## src/rtl/mbc_multi.sv

```systemverilog
// Multi-game MBC5-style cartridge mapper: banked ROM/RAM decode plus a one-shot
// unlock sequence that commits a game slot and pulses the console reset.
module mbc_multi #(
  parameter int                ROM_BANK_W = 9,
  parameter int                RAM_BANK_W = 4,
  parameter int                SLOT_W     = 2,
  parameter logic [SLOT_W-1:0] MENU_SLOT  = '1,
  parameter int                TIMEOUT    = 65535,
  parameter int                RST_CYCLES = 1024
) (
  input  logic                         CLK,
  input  logic                         RST,
  input  logic [3:0]                   GB_A,
  input  logic [7:0]                   GB_D,
  input  logic                         GB_CS,
  input  logic                         GB_WR,
  input  logic                         GB_RD,
  output logic                         GB_RST,
  output logic [ROM_BANK_W+SLOT_W-1:0] ROM_A,
  output logic [RAM_BANK_W+SLOT_W-1:0] RAM_A,
  output logic                         ROM_CS,
  output logic                         RAM_CS,
  output logic                         DDIR,
  output logic                         LOCKED
);

  localparam int TW = (TIMEOUT > 0) ? $clog2(TIMEOUT + 1) : 1;
  localparam int PW = (RST_CYCLES > 1) ? $clog2(RST_CYCLES) : 1;

  typedef enum logic [1:0] {
    S_IDLE   = 2'd0,
    S_ARM1   = 2'd1,
    S_ARM2   = 2'd2,
    S_LOCKED = 2'd3
  } state_t;

  state_t state_q, state_d;

  logic [3:0]            a_s1, a_s2;
  logic [7:0]            d_s1, d_s2;
  logic                  wr_s1, wr_s2, wr_q;
  logic                  wr_acc, wr_7, lock_entry, tmo_hit;
  logic [ROM_BANK_W-1:0] rom_bank;
  logic [RAM_BANK_W-1:0] ram_bank;
  logic                  ram_en;
  logic [SLOT_W-1:0]     slot_q, slot_d, slot_eff;
  logic [TW-1:0]         tmo_q;
  logic [PW-1:0]         pcnt_q;
  logic                  pulse_pend_q, gb_rst_q;
  logic                  rom_win, rom_lower, ram_win;

  always_ff @(posedge CLK or posedge RST) begin
    if (RST) begin
      a_s1  <= '1;
      a_s2  <= '1;
      d_s1  <= '1;
      d_s2  <= '1;
      wr_s1 <= 1'b1;
      wr_s2 <= 1'b1;
      wr_q  <= 1'b1;
    end else begin
      a_s1  <= GB_A;
      a_s2  <= a_s1;
      d_s1  <= GB_D;
      d_s2  <= d_s1;
      wr_s1 <= GB_WR;
      wr_s2 <= wr_s1;
      wr_q  <= wr_s2;
    end
  end

  // Falling edge of the synchronized strobe: one accept per WR pulse.
  assign wr_acc  = ~wr_s2 & wr_q & gb_rst_q;
  assign wr_7    = wr_acc && (a_s2 == 4'h7);
  assign tmo_hit = (tmo_q >= TW'(TIMEOUT));

  always_comb begin
    state_d = state_q;
    slot_d  = slot_q;
    case (state_q)
      S_IDLE: begin
        if (wr_7 && d_s2 == 8'hA5) state_d = S_ARM1;
      end
      S_ARM1: begin
        if (wr_7)         state_d = (d_s2 == 8'h5A) ? S_ARM2 : S_IDLE;
        else if (tmo_hit) state_d = S_IDLE;
      end
      S_ARM2: begin
        if (wr_7) begin
          state_d = S_LOCKED;
          slot_d  = d_s2[SLOT_W-1:0];
        end else if (tmo_hit) begin
          state_d = S_IDLE;
        end
      end
      default: state_d = S_LOCKED;
    endcase
  end

  assign lock_entry = (state_q != S_LOCKED) && (state_d == S_LOCKED);

  always_ff @(posedge CLK or posedge RST) begin
    if (RST) begin
      state_q <= S_IDLE;
      slot_q  <= '0;
      tmo_q   <= '0;
    end else begin
      state_q <= state_d;
      slot_q  <= slot_d;
      if ((state_q == S_ARM1 || state_q == S_ARM2) && state_d == state_q && !wr_7)
        tmo_q <= tmo_q + 1'b1;
      else
        tmo_q <= '0;
    end
  end

  // Reset pulse starts one clock after lock, so the bank reload lands first.
  always_ff @(posedge CLK or posedge RST) begin
    if (RST) begin
      pulse_pend_q <= 1'b0;
      gb_rst_q     <= 1'b1;
      pcnt_q       <= '0;
    end else begin
      pulse_pend_q <= lock_entry;
      if (pulse_pend_q) begin
        gb_rst_q <= 1'b0;
        pcnt_q   <= PW'(RST_CYCLES - 1);
      end else if (!gb_rst_q) begin
        if (pcnt_q == '0) gb_rst_q <= 1'b1;
        else              pcnt_q   <= pcnt_q - 1'b1;
      end
    end
  end

  always_ff @(posedge CLK or posedge RST) begin
    if (RST) begin
      rom_bank <= ROM_BANK_W'(1);
      ram_bank <= '0;
      ram_en   <= 1'b0;
    end else if (lock_entry) begin
      rom_bank <= ROM_BANK_W'(1);
      ram_bank <= '0;
      ram_en   <= 1'b0;
    end else if (wr_acc) begin
      case (a_s2)
        4'h0, 4'h1: ram_en <= (d_s2[3:0] == 4'hA);
        4'h2:       rom_bank[7:0] <= d_s2;
        4'h3:       rom_bank[ROM_BANK_W-1:8] <= d_s2[ROM_BANK_W-9:0];
        4'h4, 4'h5: ram_bank <= d_s2[RAM_BANK_W-1:0];
        default:    ;
      endcase
    end
  end

  assign slot_eff  = (state_q == S_LOCKED) ? slot_q : MENU_SLOT;
  assign rom_win   = ~GB_A[3];
  assign rom_lower = (GB_A[3:2] == 2'b00);
  assign ram_win   = (GB_A[3:1] == 3'b101);

  assign ROM_A  = {slot_eff, rom_lower ? {ROM_BANK_W{1'b0}} : rom_bank};
  assign RAM_A  = {slot_eff, ram_bank};
  assign ROM_CS = ~(rom_win & gb_rst_q);
  assign RAM_CS = ~(ram_win & ram_en & ~GB_CS & gb_rst_q);
  assign DDIR   = (~ROM_CS | ~RAM_CS) & ~GB_RD;
  assign GB_RST = gb_rst_q;
  assign LOCKED = (state_q == S_LOCKED);

endmodule
```

## config.mk

```make
export PLATFORM = asap7
export DESIGN_NAME = mbc_multi
export DESIGN_NICKNAME = d
export VERILOG_FILES = /design/src/rtl/mbc_multi.sv
export SDC_FILE = /design/constraint.sdc
export NUM_CORES = 1
export LEC_CHECK = 0
export BUFFER_PORTS_ARGS = -buffer_cell BUFx3_ASAP7_75t_R
export CORE_MARGIN = 2
export CORE_UTILIZATION = 57
export CORNER = TC
export CTS_BUF_LIST = BUFx2_ASAP7_75t_R BUFx4_ASAP7_75t_R BUFx8_ASAP7_75t_R
export DETAILED_ROUTE_END_ITERATION = 6
export GPL_TIMING_DRIVEN = 0
export PLACE_DENSITY = 0.79
export SYNTH_ARGS = -nofsm -noshare
export SYNTH_HDL_FRONTEND = slang
export SYNTH_SLANG_ARGS = --single-unit
```

## constraint.sdc

```tcl
# times in ps, capacitances in fF
create_clock -name CLK -period 490 [get_ports CLK]
set_input_delay 98 -clock CLK [delete_from_list [all_inputs] [get_ports CLK]]
set_output_delay 98 -clock CLK [all_outputs]
set_load 2 [all_outputs]
```

; Word level (Yosys, flattened, before mapping)
; Cells that the tools add are included.
[op_classes]
addsub = 2
n_eq_ne = 18
n_reduce_logical = 24
bitwise_logic = 14
n_lt_le_gt_ge = 1
muxes = 25
[op_table]
columns = operator, count
row1 = 2-to-1 mux 10 bit, 3
row2 = 2-to-1 mux 9 bit, 3
row3 = "adder 16 x 1 -> 16 bit, second input constant", 1
row4 = "greater-or-equal comparator 16 bit, second input constant", 1
row5 = 2-to-1 mux 16 bit, 1
row6 = "equality test 4 x 3 -> 1 bit, second input constant", 3
row7 = 2-to-1 mux 2 bit, 6
row8 = 2-to-1 mux 4 bit, 3
row9 = AND reduction 2 bit, 6
row10 = logical NOT 10 bit, 1
row11 = nonzero test 2 bit, 5
row12 = "subtractor 10 x 1 -> 10 bit, second input constant", 1
row13 = "equality test 4 x 2 -> 1 bit, second input constant", 2
row14 = "equality test 8 x 7 -> 1 bit, second input constant", 1
row15 = "equality test 8 bit, second input constant", 1
row16 = 2-to-1 mux 8 bit, 1
row17 = bitwise AND 1 bit, 7
row18 = 2-to-1 mux 1 bit, 7
row19 = "equality test 2 bit, second input constant", 3
row20 = "inequality test 2 bit, second input constant", 3
row21 = inverter 1 bit, 6
row22 = case mux 2 bit (3 select lines), 1
row23 = logical AND 1 bit, 5
row24 = "equality test 4 x 1 -> 1 bit, second input constant", 1
row25 = other kinds (10), 12
[word_totals]
register_bits = 73
output_inout_bits = 22

; Longest topological paths before layout
; Gate-level depths: netlist (run 1).
[logic_depth]
word_depth = 11
mapped_depth = 7

; Worst setup path after synthesis (run 1)
; Ideal clock, no wire load.
[synth_timing]
path_type = register -> register
start = register tmo_q[0]
end = register tmo_q[0]
slack_ps = 192.0
path_buffers = 2
synth_period_minus_slack_ps = 298.0
t_required_ps = 481.7
stages_incl_launch_ff = 7
t_arrival_ps = 289.7
path_cell_list = DFFASRHQNx1 > OR5x1 > OR5x1 > OA211x2 > BUFx6f > BUFx12f > AND2x2
[synth_via]
elab_chain_cells = 8
[synth_lines]
columns = item, line
row1 = "start, declared", 47  ; logic [TW-1:0] tmo_q;
row2 = "start signal, assigned", 111  ; tmo_q <= tmo_q + 1'b1;
row3 = greater-or-equal comparator 16 bit, 75  ; assign tmo_hit = (tmo_q >= TW'(TIMEOUT));
row4 = 2-to-1 mux 2 bit, "86, 92"
row5 = 2-to-1 mux 2 bit (on tied branches), "89, 85"
row6 = case mux 2 bit (3 select lines), 80  ; case (state_q)
row7 = equality test 2 bit, 110  ; if ((state_q == S_ARM1 || state_q == S_ARM2) && state_d == state_q && !wr_7)
row8 = logical AND 1 bit (2 in series), 110
row9 = 2-to-1 mux 16 bit (*), 110
; Mark *: on every way between the ends. The rest lies on a longest branch, timed or not.
; A chain may end at the register's enable or synchronous reset.

; Final worst setup path (run 1)
[layout_timing]
start = register state_q[1]
end = output ROM_A[9]
[layout_via]
elab_chain_cells = 2
[layout_lines]
columns = item, line
row1 = "start, declared", 37  ; state_t state_q, state_d;
row2 = "start signal, assigned", 108  ; state_q <= state_d;
row3 = equality test 2 bit, 155  ; assign slot_eff = (state_q == S_LOCKED) ? slot_q : MENU_SLOT;
row4 = 2-to-1 mux 2 bit, 155
row5 = "end, declared", 19  ; output logic [ROM_BANK_W+SLOT_W-1:0] ROM_A,
; No other way between the ends.

==> run metrics, run 1 <==
Req. time, crit path=392 ps; synthesized cell area=around 47 µm²; initial core utilization=between 60% and 70%; most frequent cells in the layout=DFFASRHQNx1 (73), TIEHIx1 (73), INVx1 (43); TritonCTS Sinks=73; worst r2r path cells=7; deepest clock path buffer count=2; hold path start=GB_D[4]; die width=13.0 µm; headroom to the max-slew limit=a little under 60%; num rows=32; Max FO, Critical Path=8; Routed WL=roughly 740 µm; initial drt markers=86; io pins=39; root buf cell=BUFx2; clock-pin slew on the worst setup and hold paths=37 ps; Non-Filler Cell Area, Final=approximately 57 µm²; RR Startpoint=a_s2[3]$_DFF_PP1_; period utilization=a little over two thirds; final setup vio count=0; max_cap viols=0; Fin Clk Skew=around 6.0 ps; Fillers=between 400 and 500; Avg Cell Area, Syn=0.163 µm²; Final min period=341 ps; Post-CTS Setup Bufs=0; Detailed Place HPWL=approximately 550 µm; outcome=finished clean; aggregate global routing overflow=0; # DRC=0; P per Cell Area=4680 mW/mm²; Setup crit start kind=flip-flop; dpl cell area=approximately 55 µm²; # nets final=425; Final Power=0.265 mW; RD Place Congestion=around 0.55; RSZ-0062 raised after global routing=false; first-pass GRT wire length=about 1200 µm; via density per instance=a little over 6; Syn Inst Count=~290; crit path DAT=~240 ps; R2R setup slack=roughly 170 ps; die area=170 µm²; WL/cell=roughly 1.5 µm; H-tree depth=3; Clock Latency Late Sink=approximately 64 ps; Crit. End Element=output port; Hold EP=d_s1[4]$_DFF_PP1_; Util after Layout=roughly three quarters; Tot GR Track Use=around 5.6%; Yosys warnings=1; antenna fix cells=0; Leak=39.4 nW; hold path depth=1; Final Hold Vio Count=0; post-route ant nets=0; Least-Margin Pin Slew=between 100 and 150 ps; total CTS buffers=9; Post-CTS Hold Fix Bufs=0; vias in the first global route=approximately 2,800; R2R Path End=tmo_q[0]$_DFF_PP0_; post-synthesis cell type count=30; Peak supply drop=about 1.4 mV; register area share after synthesis=roughly three fifths; Area growth syn-to-layout=21.5%; worst hold-check path type=in -> reg; Core ar.=77.4 µm²; FF+latch count, synth=73; top achievable clock speed=2940 MHz; die height=between 10 and 15 µm; routed vias=approximately 3,000; layout cell share with drive strength beyond 1=a little under a quarter; Buffers on Ports=38; setup TNS=0 ps; Worst setup startpoint=state_q[1]$_DFF_PP0_; Final Max Slew Viols=0; DR pass1 iterations=3; pin count of the biggest net entering global routing=40; CP Class=reg -> out; Gates resized, CTS repair=0; TritonCTS clock tree=done
-- power by group --
part,internal (mW),switching (mW)
registers,0.130,0.00839
clock network,0.0290,0.0608
logic,0.0173,0.0196
-- area by class of cell --
type	count	area [µm²]	share of cell area (%)
plain buffers	12	1.14	2.01
clock buffers	10	0.831	1.47
clock inverters	6	0.394	0.695
inverters	45	2.01	3.55
multi-input cells	155	15.8	27.9
flip-flops and latches	73	27.7	48.9
well taps	64	1.87	3.29
tie cells	73	3.19	5.64
repair buffers	39	3.76	6.64
-- metal layers --
metal  global-route usage, %  wire (µm)  part of all wire [%]
M2                      12.1        267                    36
M3                      10.5        354                    48
M4                      2.01         71                   9.6
M5                      3.06         45                   6.1
M6                         0          0                     0
M7                         0          0                     0
-- critical path: stages (launching register included) --
cell	delay, ps
DFFASRHQNx1	59
BUFx2	32
NOR2x1	27
NAND2x1	19
BUFx2	21
BUFx3	18
-- sequential cells by signal, summed over array words and instances, names as in the netlist --
register and flops:
rom_bank 9, slot_q 2, state_q 2, pcnt_q 10
wr_s2 1, a_s1 4, d_s2 8, tmo_q 16
wr_s1 1, ram_bank 4, GB_RST 1, d_s1 8
wr_q 1, ram_en 1, a_s2 4, pulse_pend_q 1
-- kinds of logic (layout without fill, tap and decap cells) --
group / count (synthesis) / count (layout) / synth area share (%)
simple gates: 107 / 107 / 21.5
xor+xnor: 4 / 4 / 1.38
other cells: 1 / 73 / 0.0938
flops: 73 / 73 / 59.4
compound gates: 44 / 44 / 11.0
buf+inv: 57 / 112 / 6.69
-- Yosys cell counts --
library cell,number,area (µm²)
OAI22x1,7,1.02
OR2x2,5,0.437
OR5x1,6,0.700
TIEHIx1,1,0.0437
INVx1,44,1.92
OR4x1,6,0.612
OR3x1,19,1.66
XOR2x2,2,0.321
AO21x1,11,0.962
AND3x1,9,0.787
AND5x1,3,0.350
AO31x2,1,0.233
OA211x2,3,0.350
AND4x1,9,0.919
XNOR2x2,2,0.321
INVx2,1,0.0583
OAI21x1,13,1.52
BUFx12f,1,0.262
OA21x2,4,0.408
AOI22x1,1,0.146
AOI21x1,3,0.350
AND2x4,1,0.146
AND3x2,7,0.714
NOR2x1,13,1.14
BUFx6f,1,0.146
BUFx2,10,0.729
DFFASRHQNx1,73,27.7
OA22x2,1,0.146
NAND2x1,25,2.19
AND2x2,4,0.350
-- how the worst max path moves through the flow --
stage,end,depth (start not counted)
after floorplan,GB_RST$_DFF_PP1_,1
after global placement,rom_bank[0]$_DFFE_PP1P_,2
after detailed placement,DDIR,6
after CTS,ROM_A[9],5
after global routing,ROM_A[10],5
final,ROM_A[9],5
-- metrics by stage --
stage	worst slack [ps]	hold slack [ps]	cells
after floorplan	64.5	46.6	358
after global placement	-18.1	46.6	460
after detailed placement	166	46.9	461
after CTS	147	22.8	477
after global routing	137	18.1	477
final	149	25.1	477
Note: power is estimated with default switching activity, not from simulation.
==> inputs of run 2 (changes only) <==
clock period = 347 ps   (was 490 ps; I/O delays follow)
==> run 2 against run 1 <==
Effect of this change:
- combinational power rose by 53%
- final cell count grew 3.1%
- sequential power up 41%
- first-iteration DRC count fell by 29%
- register-to-register slack worse by 150 ps
- flip-flop and latch count unchanged
- global-route usage is 0.33 points higher
- critical endpoint is now tmo_q[0]$_DFF_PP0_
- highest routed layer is now M7
==> run metrics, run 2 (synthesis gave the netlist of run 1 again) <==
outcome=finished clean (unchanged); final setup vio count=0 (unchanged); Fillers=404 (was 423); Req. time, crit path=409 ps (was 392 ps); Post-CTS Setup Bufs=0 (unchanged); Peak supply drop=2.56 mV (was 1.36 mV); # DRC=0 (unchanged); Final Power=0.392 mW (was 0.265 mW); crit path DAT=389 ps (was 243 ps); max_cap viols=0 (unchanged); Gates resized, CTS repair=0 (unchanged); via density per instance=6.08 (was 6.12); H-tree depth=3 (unchanged); Buffers on Ports=38 (unchanged); Final Non-Filler Cells=492 (was 477); pin count of the biggest net entering global routing=41 (was 40); total CTS buffers=9 (unchanged); setup ws final=20.4 ps (was 149 ps); headroom to the max-slew limit=68.0% (was 59.4%); WL/cell=1.60 µm (was 1.55 µm); worst hold-check path type=in -> async (was in -> reg); Routed WL=785 µm (was 739 µm); post-route ant nets=0 (unchanged); Fin Clk Skew=6.25 ps (was 5.95 ps); Max FO, Critical Path=10 (was 8); top achievable clock speed=about 3100 MHz; antenna fix cells=0 (unchanged); initial core utilization=60.2% (unchanged); multi-input logic area=15.8 µm² (unchanged); Least-Margin Pin Slew=102 ps (was 130 ps); aggregate global routing overflow=0 (unchanged); CP top delay family=simple AND/OR/NAND/NOR gates (was buffers and inverters); Slowest-stage cell, CP=DFFASRHQNx1 (unchanged); crit-path max cell delay=87 ps (was 59 ps); TritonCTS clock tree=done (unchanged); CP Class=reg -> reg (was reg -> out); die area=170 µm² (unchanged); TritonCTS Sinks=73 (unchanged); # nets final=440 (was 425); Final min period=around 330 ps; Final Hold Vio Count=0 (unchanged); most flop-heavy register=tmo_q (unchanged); Core ar.=77.4 µm² (unchanged); Detailed Place HPWL=586 µm (was 551 µm); vias in the first global route=2,818 (was 2,790); Reg area=27.7 µm² (unchanged); Non-Filler Cell Area, Final=58.2 µm² (was 56.6 µm²); first-pass GRT wire length=1320 µm (was 1240 µm); routed vias=2,992 (was 2,918); initial drt markers=61 (was 86); io pins=39 (unchanged); Setup crit start kind=flip-flop (unchanged); DR pass1 iterations=5 (was 3); most frequent cells in the layout=DFFASRHQNx1 (73), TIEHIx1 (73), INVx1 (43) (unchanged); Leak=41.2 nW (was 39.4 nW); max FFs per register=16 (unchanged); Post-CTS Hold Fix Bufs=13 (was 0); Util after Layout=75.1% (was 73.1%); top flop regs=tmo_q x16, pcnt_q x10, rom_bank x9 (unchanged); Clock Latency Late Sink=65 ps (was 64 ps); die width=13.0 µm (unchanged); root buf cell=BUFx2 (unchanged); Final Max Slew Viols=0 (unchanged); clock-pin slew on the worst setup and hold paths=36 ps (was 37 ps); Area growth syn-to-layout=24.8% (was 21.5%); layout cell share with drive strength beyond 1=26.6% (was 24.0%); dpl cell area=55.7 µm² (was 55.4 µm²); die height=13.0 µm (unchanged); num rows=32 (unchanged); setup TNS=0 ps (unchanged); deepest clock path buffer count=2 (unchanged); worst path bufs/invs=3 (unchanged); Tot GR Track Use=5.93% (was 5.60%); crit-path cells=INVx1 > OR5x1 > OR3x1 > OA211x2 > BUFx6f > BUFx12f > AND2x2 (was BUFx2 > NOR2x1 > NAND2x1 > BUFx2 > BUFx3); RD Place Congestion=0.549 (was 0.550); Crit. End Element=flip-flop (was output port); RSZ-0062 raised after global routing=false (unchanged); Hold WS=13.9 ps (was 25.1 ps); Placed Cells=462 (was 461); period utilization=94.1%; pre-CTS setup slack=30.3 ps (was 166 ps); P per Cell Area=6730 mW/mm² (was 4680 mW/mm²)
==> run 2: area by class of cell <==
type / instances / share of cell area (%)
sequential: 73 / 47.6
multi-input combinational: 155 / 27.1
timing repair buffer: 54 / 8.77
tie: 73 / 5.49
inverter: 45 / 3.46
tap: 64 / 3.21
buffer: 12 / 1.96
clock buffer: 12 / 1.86
clock inverter: 4 / 0.552
==> run 2: final timing paths <==
check / slack [ps] / start / to / depth (start not counted)
max: 20 / a_s2[3]$_DFF_PP1_ / tmo_q[0]$_DFF_PP0_ / 7
min: 14 / RST / pcnt_q[0]$_DFFE_PP0P_ / 3
max reg2reg: 20 / a_s2[3]$_DFF_PP1_ / tmo_q[0]$_DFF_PP0_ / 7
min reg2reg: 40 / d_s1[1]$_DFF_PP1_ / d_s2[1]$_DFF_PP1_ / 1
max in group asynchronous: 220 / RST / rom_bank[0]$_DFFE_PP1P_ / 5
min in group CLK: 14 / GB_D[4] / d_s1[4]$_DFF_PP1_ / 2
==> run 2: where the power goes <==
| part | switching, mW | internal [mW] |
|---|---|---|
| logic | 0.0290 | 0.0274 |
| registers | 0.0119 | 0.183 |
| clock network | 0.0871 | 0.0530 |
| total | 0.128 | 0.264 |
==> run 2: tightest hold or removal path, delay by kind of cell <==
kind,cells,cell delay [ps]
buffers and inverters,3,44
==> run 2: layer usage <==
layer,vias up,global-route usage [%],wire length (µm)
M4,40,1.73,71
M2,1626,12.6,277
M7,-,0.173,2
M3,169,12.1,406
M1,1153,-,-
M6,2,0,0
M5,2,2.43,27
==> inputs of run 3 (changes only) <==
CORE_ASPECT_RATIO = 1.75   (was default)
==> run 3 against run 2 <==
Effect of this change:
- clock power increased by 11%
- sequential share of layout area is 0.17 points lower
- wire length up 0.13%
- utilization fell by 0.62 points
- final area up 0.35%
- count of clock-buffer cells in the layout rose by 1
- combinational power decreased by 3.5%
- non-clock buffer count shrank 5
- sequential power hardly changed
- flip-flop and latch count unchanged
- clock skew down 2.6 ps
- hold slack got worse by 8.7 ps
==> run metrics, run 3 (synthesis gave the netlist of run 1 again) <==
max FFs per register=16 (unchanged); Tot GR Track Use=5.57% (was 5.93%); worst path bufs/invs=2 (was 3); vias in the first global route=2,814 (was 2,818); CP top delay family=simple AND/OR/NAND/NOR gates (unchanged); # DRC=0 (unchanged); top achievable clock speed=3130 MHz (was 3060 MHz); Setup crit start kind=flip-flop (unchanged); Fillers=418 (was 404); Fin Clk Skew=3.63 ps (was 6.25 ps); logic gate share of total power=13.4% (was 14.4%); # nets final=435 (was 440); Routed WL=786 µm (was 785 µm); routed vias=2,968 (was 2,992); via density per instance=5.84 (was 6.08); aggregate global routing overflow=0 (unchanged); Slowest-stage cell, CP=DFFASRHQNx1 (unchanged); RSZ-0062 raised after global routing=false (unchanged); root buf cell=BUFx4 (was BUFx2); max_cap viols=0 (unchanged); Internal=0.284 mW (was 0.264 mW); TritonCTS clock tree=done (unchanged); P per Cell Area=6940 mW/mm² (was 6730 mW/mm²); pin count of the biggest net entering global routing=43 (was 41); worst hold-check path type=in -> reg (was in -> async); initial drt markers=110 (was 61); Final Max Slew Viols=0 (unchanged); Area growth syn-to-layout=25.2% (was 24.8%); total CTS buffers=9 (unchanged); layout cell share with drive strength beyond 1=25.6% (was 26.6%); CP Class=reg -> reg (unchanged); Req. time, crit path=406 ps (was 409 ps); clock-pin slew on the worst setup and hold paths=22 ps (was 36 ps); Final Hold Vio Count=0 (unchanged); CP most frequent cell=OR5x1; Seq pwr share=48.4% (was 49.8%); crit-path cells=OR5x1 > OR5x1 > OA211x2 > BUFx6f > BUFx12f > AND3x2 (was INVx1 > OR5x1 > OR3x1 > OA211x2 > BUFx6f > BUFx12f > AND2x2); TritonCTS Sinks=73 (unchanged); Peak supply drop=2.48 mV (was 2.56 mV); most flop-heavy register=tmo_q (unchanged); Clock Latency Late Sink=63 ps (was 65 ps); Max FO, Critical Path=10 (unchanged); io pins=39 (unchanged); antenna fix cells=0 (unchanged); Reg area=27.7 µm² (unchanged); DR pass1 iterations=3 (was 5); setup ws final=27.6 ps (was 20.4 ps); multi-input logic area=15.8 µm² (unchanged); Core ar.=78.4 µm² (was 77.4 µm²); switching power=0.121 mW (was 0.128 mW); initial core utilization=59.5% (was 60.2%); first-pass GRT wire length=1280 µm (was 1320 µm); Buffers on Ports=38 (unchanged); die height=16.0 µm (was 13.0 µm); Crit. End Element=flip-flop (unchanged); final setup vio count=0 (unchanged); outcome=finished clean (unchanged); Least-Margin Pin Slew=117 ps (was 102 ps); RD Place Congestion=0.545 (was 0.549); Detailed Place HPWL=606 µm (was 586 µm); die area=173 µm² (was 170 µm²); top flop regs=tmo_q x16, pcnt_q x10, rom_bank x9 (unchanged); Final min period=319 ps (was 327 ps); crit-path max cell delay=79 ps (was 87 ps); pre-CTS setup slack=28.6 ps (was 30.3 ps); Leak=40.8 nW (was 41.2 nW); post-route ant nets=0 (unchanged); crit path DAT=379 ps (was 389 ps); deepest clock path buffer count=2 (unchanged); num rows=43 (was 32); clock power share=38.2% (was 35.8%); period utilization=92.0% (was 94.1%); most frequent cells in the layout=DFFASRHQNx1 (73), TIEHIx1 (73), INVx1 (43) (unchanged); H-tree depth=3 (unchanged); headroom to the max-slew limit=63.4% (was 68.0%); setup TNS=0 ps (unchanged); WL/cell=1.55 µm (was 1.60 µm); Sw Share=30.0% (was 32.7%); die width=10.8 µm (was 13.0 µm)
[run 3: cell types whose count changed in the layout (fill, tap and decap cells not counted), sizes merged]
cell / before / now
INV: 49 / 47
BUF: 78 / 74
[run 3: what timing repair did]
item / CTS / global route
hold buffers: 0 / 10
hold endpoints to repair: 0 / 10
setup buffers: 0 / 0
resized for setup: 0 / 0
[run 3: path summary, 6_finish.rpt]
| path | cells past startpoint | slack [ps] | to | start |
|---|---|---|---|---|
| worst max-delay path | 6 | 28 | tmo_q[8]$_DFF_PP0_ | tmo_q[0]$_DFF_PP0_ |
| worst min-delay path | 1 | 5 | a_s1[1]$_DFF_PP1_ | GB_A[1] |
| worst max register to register | 6 | 28 | tmo_q[8]$_DFF_PP0_ | tmo_q[0]$_DFF_PP0_ |
| worst min register to register | 1 | 44 | d_s2[4]$_DFF_PP1_ | d_s1[4]$_DFF_PP1_ |
| max in group asynchronous | 3 | 210 | d_s1[1]$_DFF_PP1_ | RST |
| min in group asynchronous | 2 | 22 | rom_bank[4]$_DFFE_PP0P_ | RST |
[run 3: metrics by stage]
| step | utilization, % | instance area (µm²) | hold WS, ps | cells | power [mW] |
|---|---|---|---|---|---|
| final | 74.5 | 58.4 | 5.13 | 508 | 0.405 |
| after global routing | 74.5 | 58.4 | 1.12 | 508 | 0.420 |
| after CTS | 73.5 | 57.6 | 2.24 | 498 | 0.406 |
| after detailed placement | 71.5 | 56.1 | 47.0 | 483 | 0.254 |
| after global placement | 71.0 | 55.6 | 46.7 | 482 | 0.251 |
| after floorplan | - | 49.8 | 46.6 | 358 | 0.231 |
[run 3: power by group through the flow]
stage          Combinational (mW)  Sequential [mW]  Clock, mW
4_1_cts                    0.0531            0.196      0.157
5_1_grt                    0.0579            0.197      0.165
3_3_place_gp               0.0505            0.201          0
6_report                   0.0544            0.196      0.155
3_5_place_dp               0.0530            0.201          0
2_1_floorplan              0.0318            0.199          0
[run 3: routing by layer]
| layer | track usage [%] | wire length (µm) | up-vias |
|---|---|---|---|
| M6 | 0 | 0 | 0 |
| M3 | 12.1 | 441 | 129 |
| M5 | 3.25 | 42 | 0 |
| M2 | 9.83 | 255 | 1659 |
| M4 | 2.01 | 47 | 38 |
| M1 | - | - | 1142 |
| M7 | 0 | 0 | - |
[run 3: worst register-to-register path: cells and delay by family, from the launching register on]
kind / cells / stage delay (ps)
AOI/OAI and AO/OA: 1 / 43
buffers and inverters: 2 / 43
DFF: 1 / 79
and+or+nand+nor: 3 / 151
[run 3: final cells by class]
cell class / instances / area share (%)
flip-flops and latches: 73 / 47.4
multi-input cells: 155 / 27.0
repair buffers: 49 / 7.69
tie cells: 73 / 5.47
well taps: 86 / 4.30
inverters: 45 / 3.45
clock buffers: 13 / 2.42
plain buffers: 12 / 1.95
clock inverters: 2 / 0.275
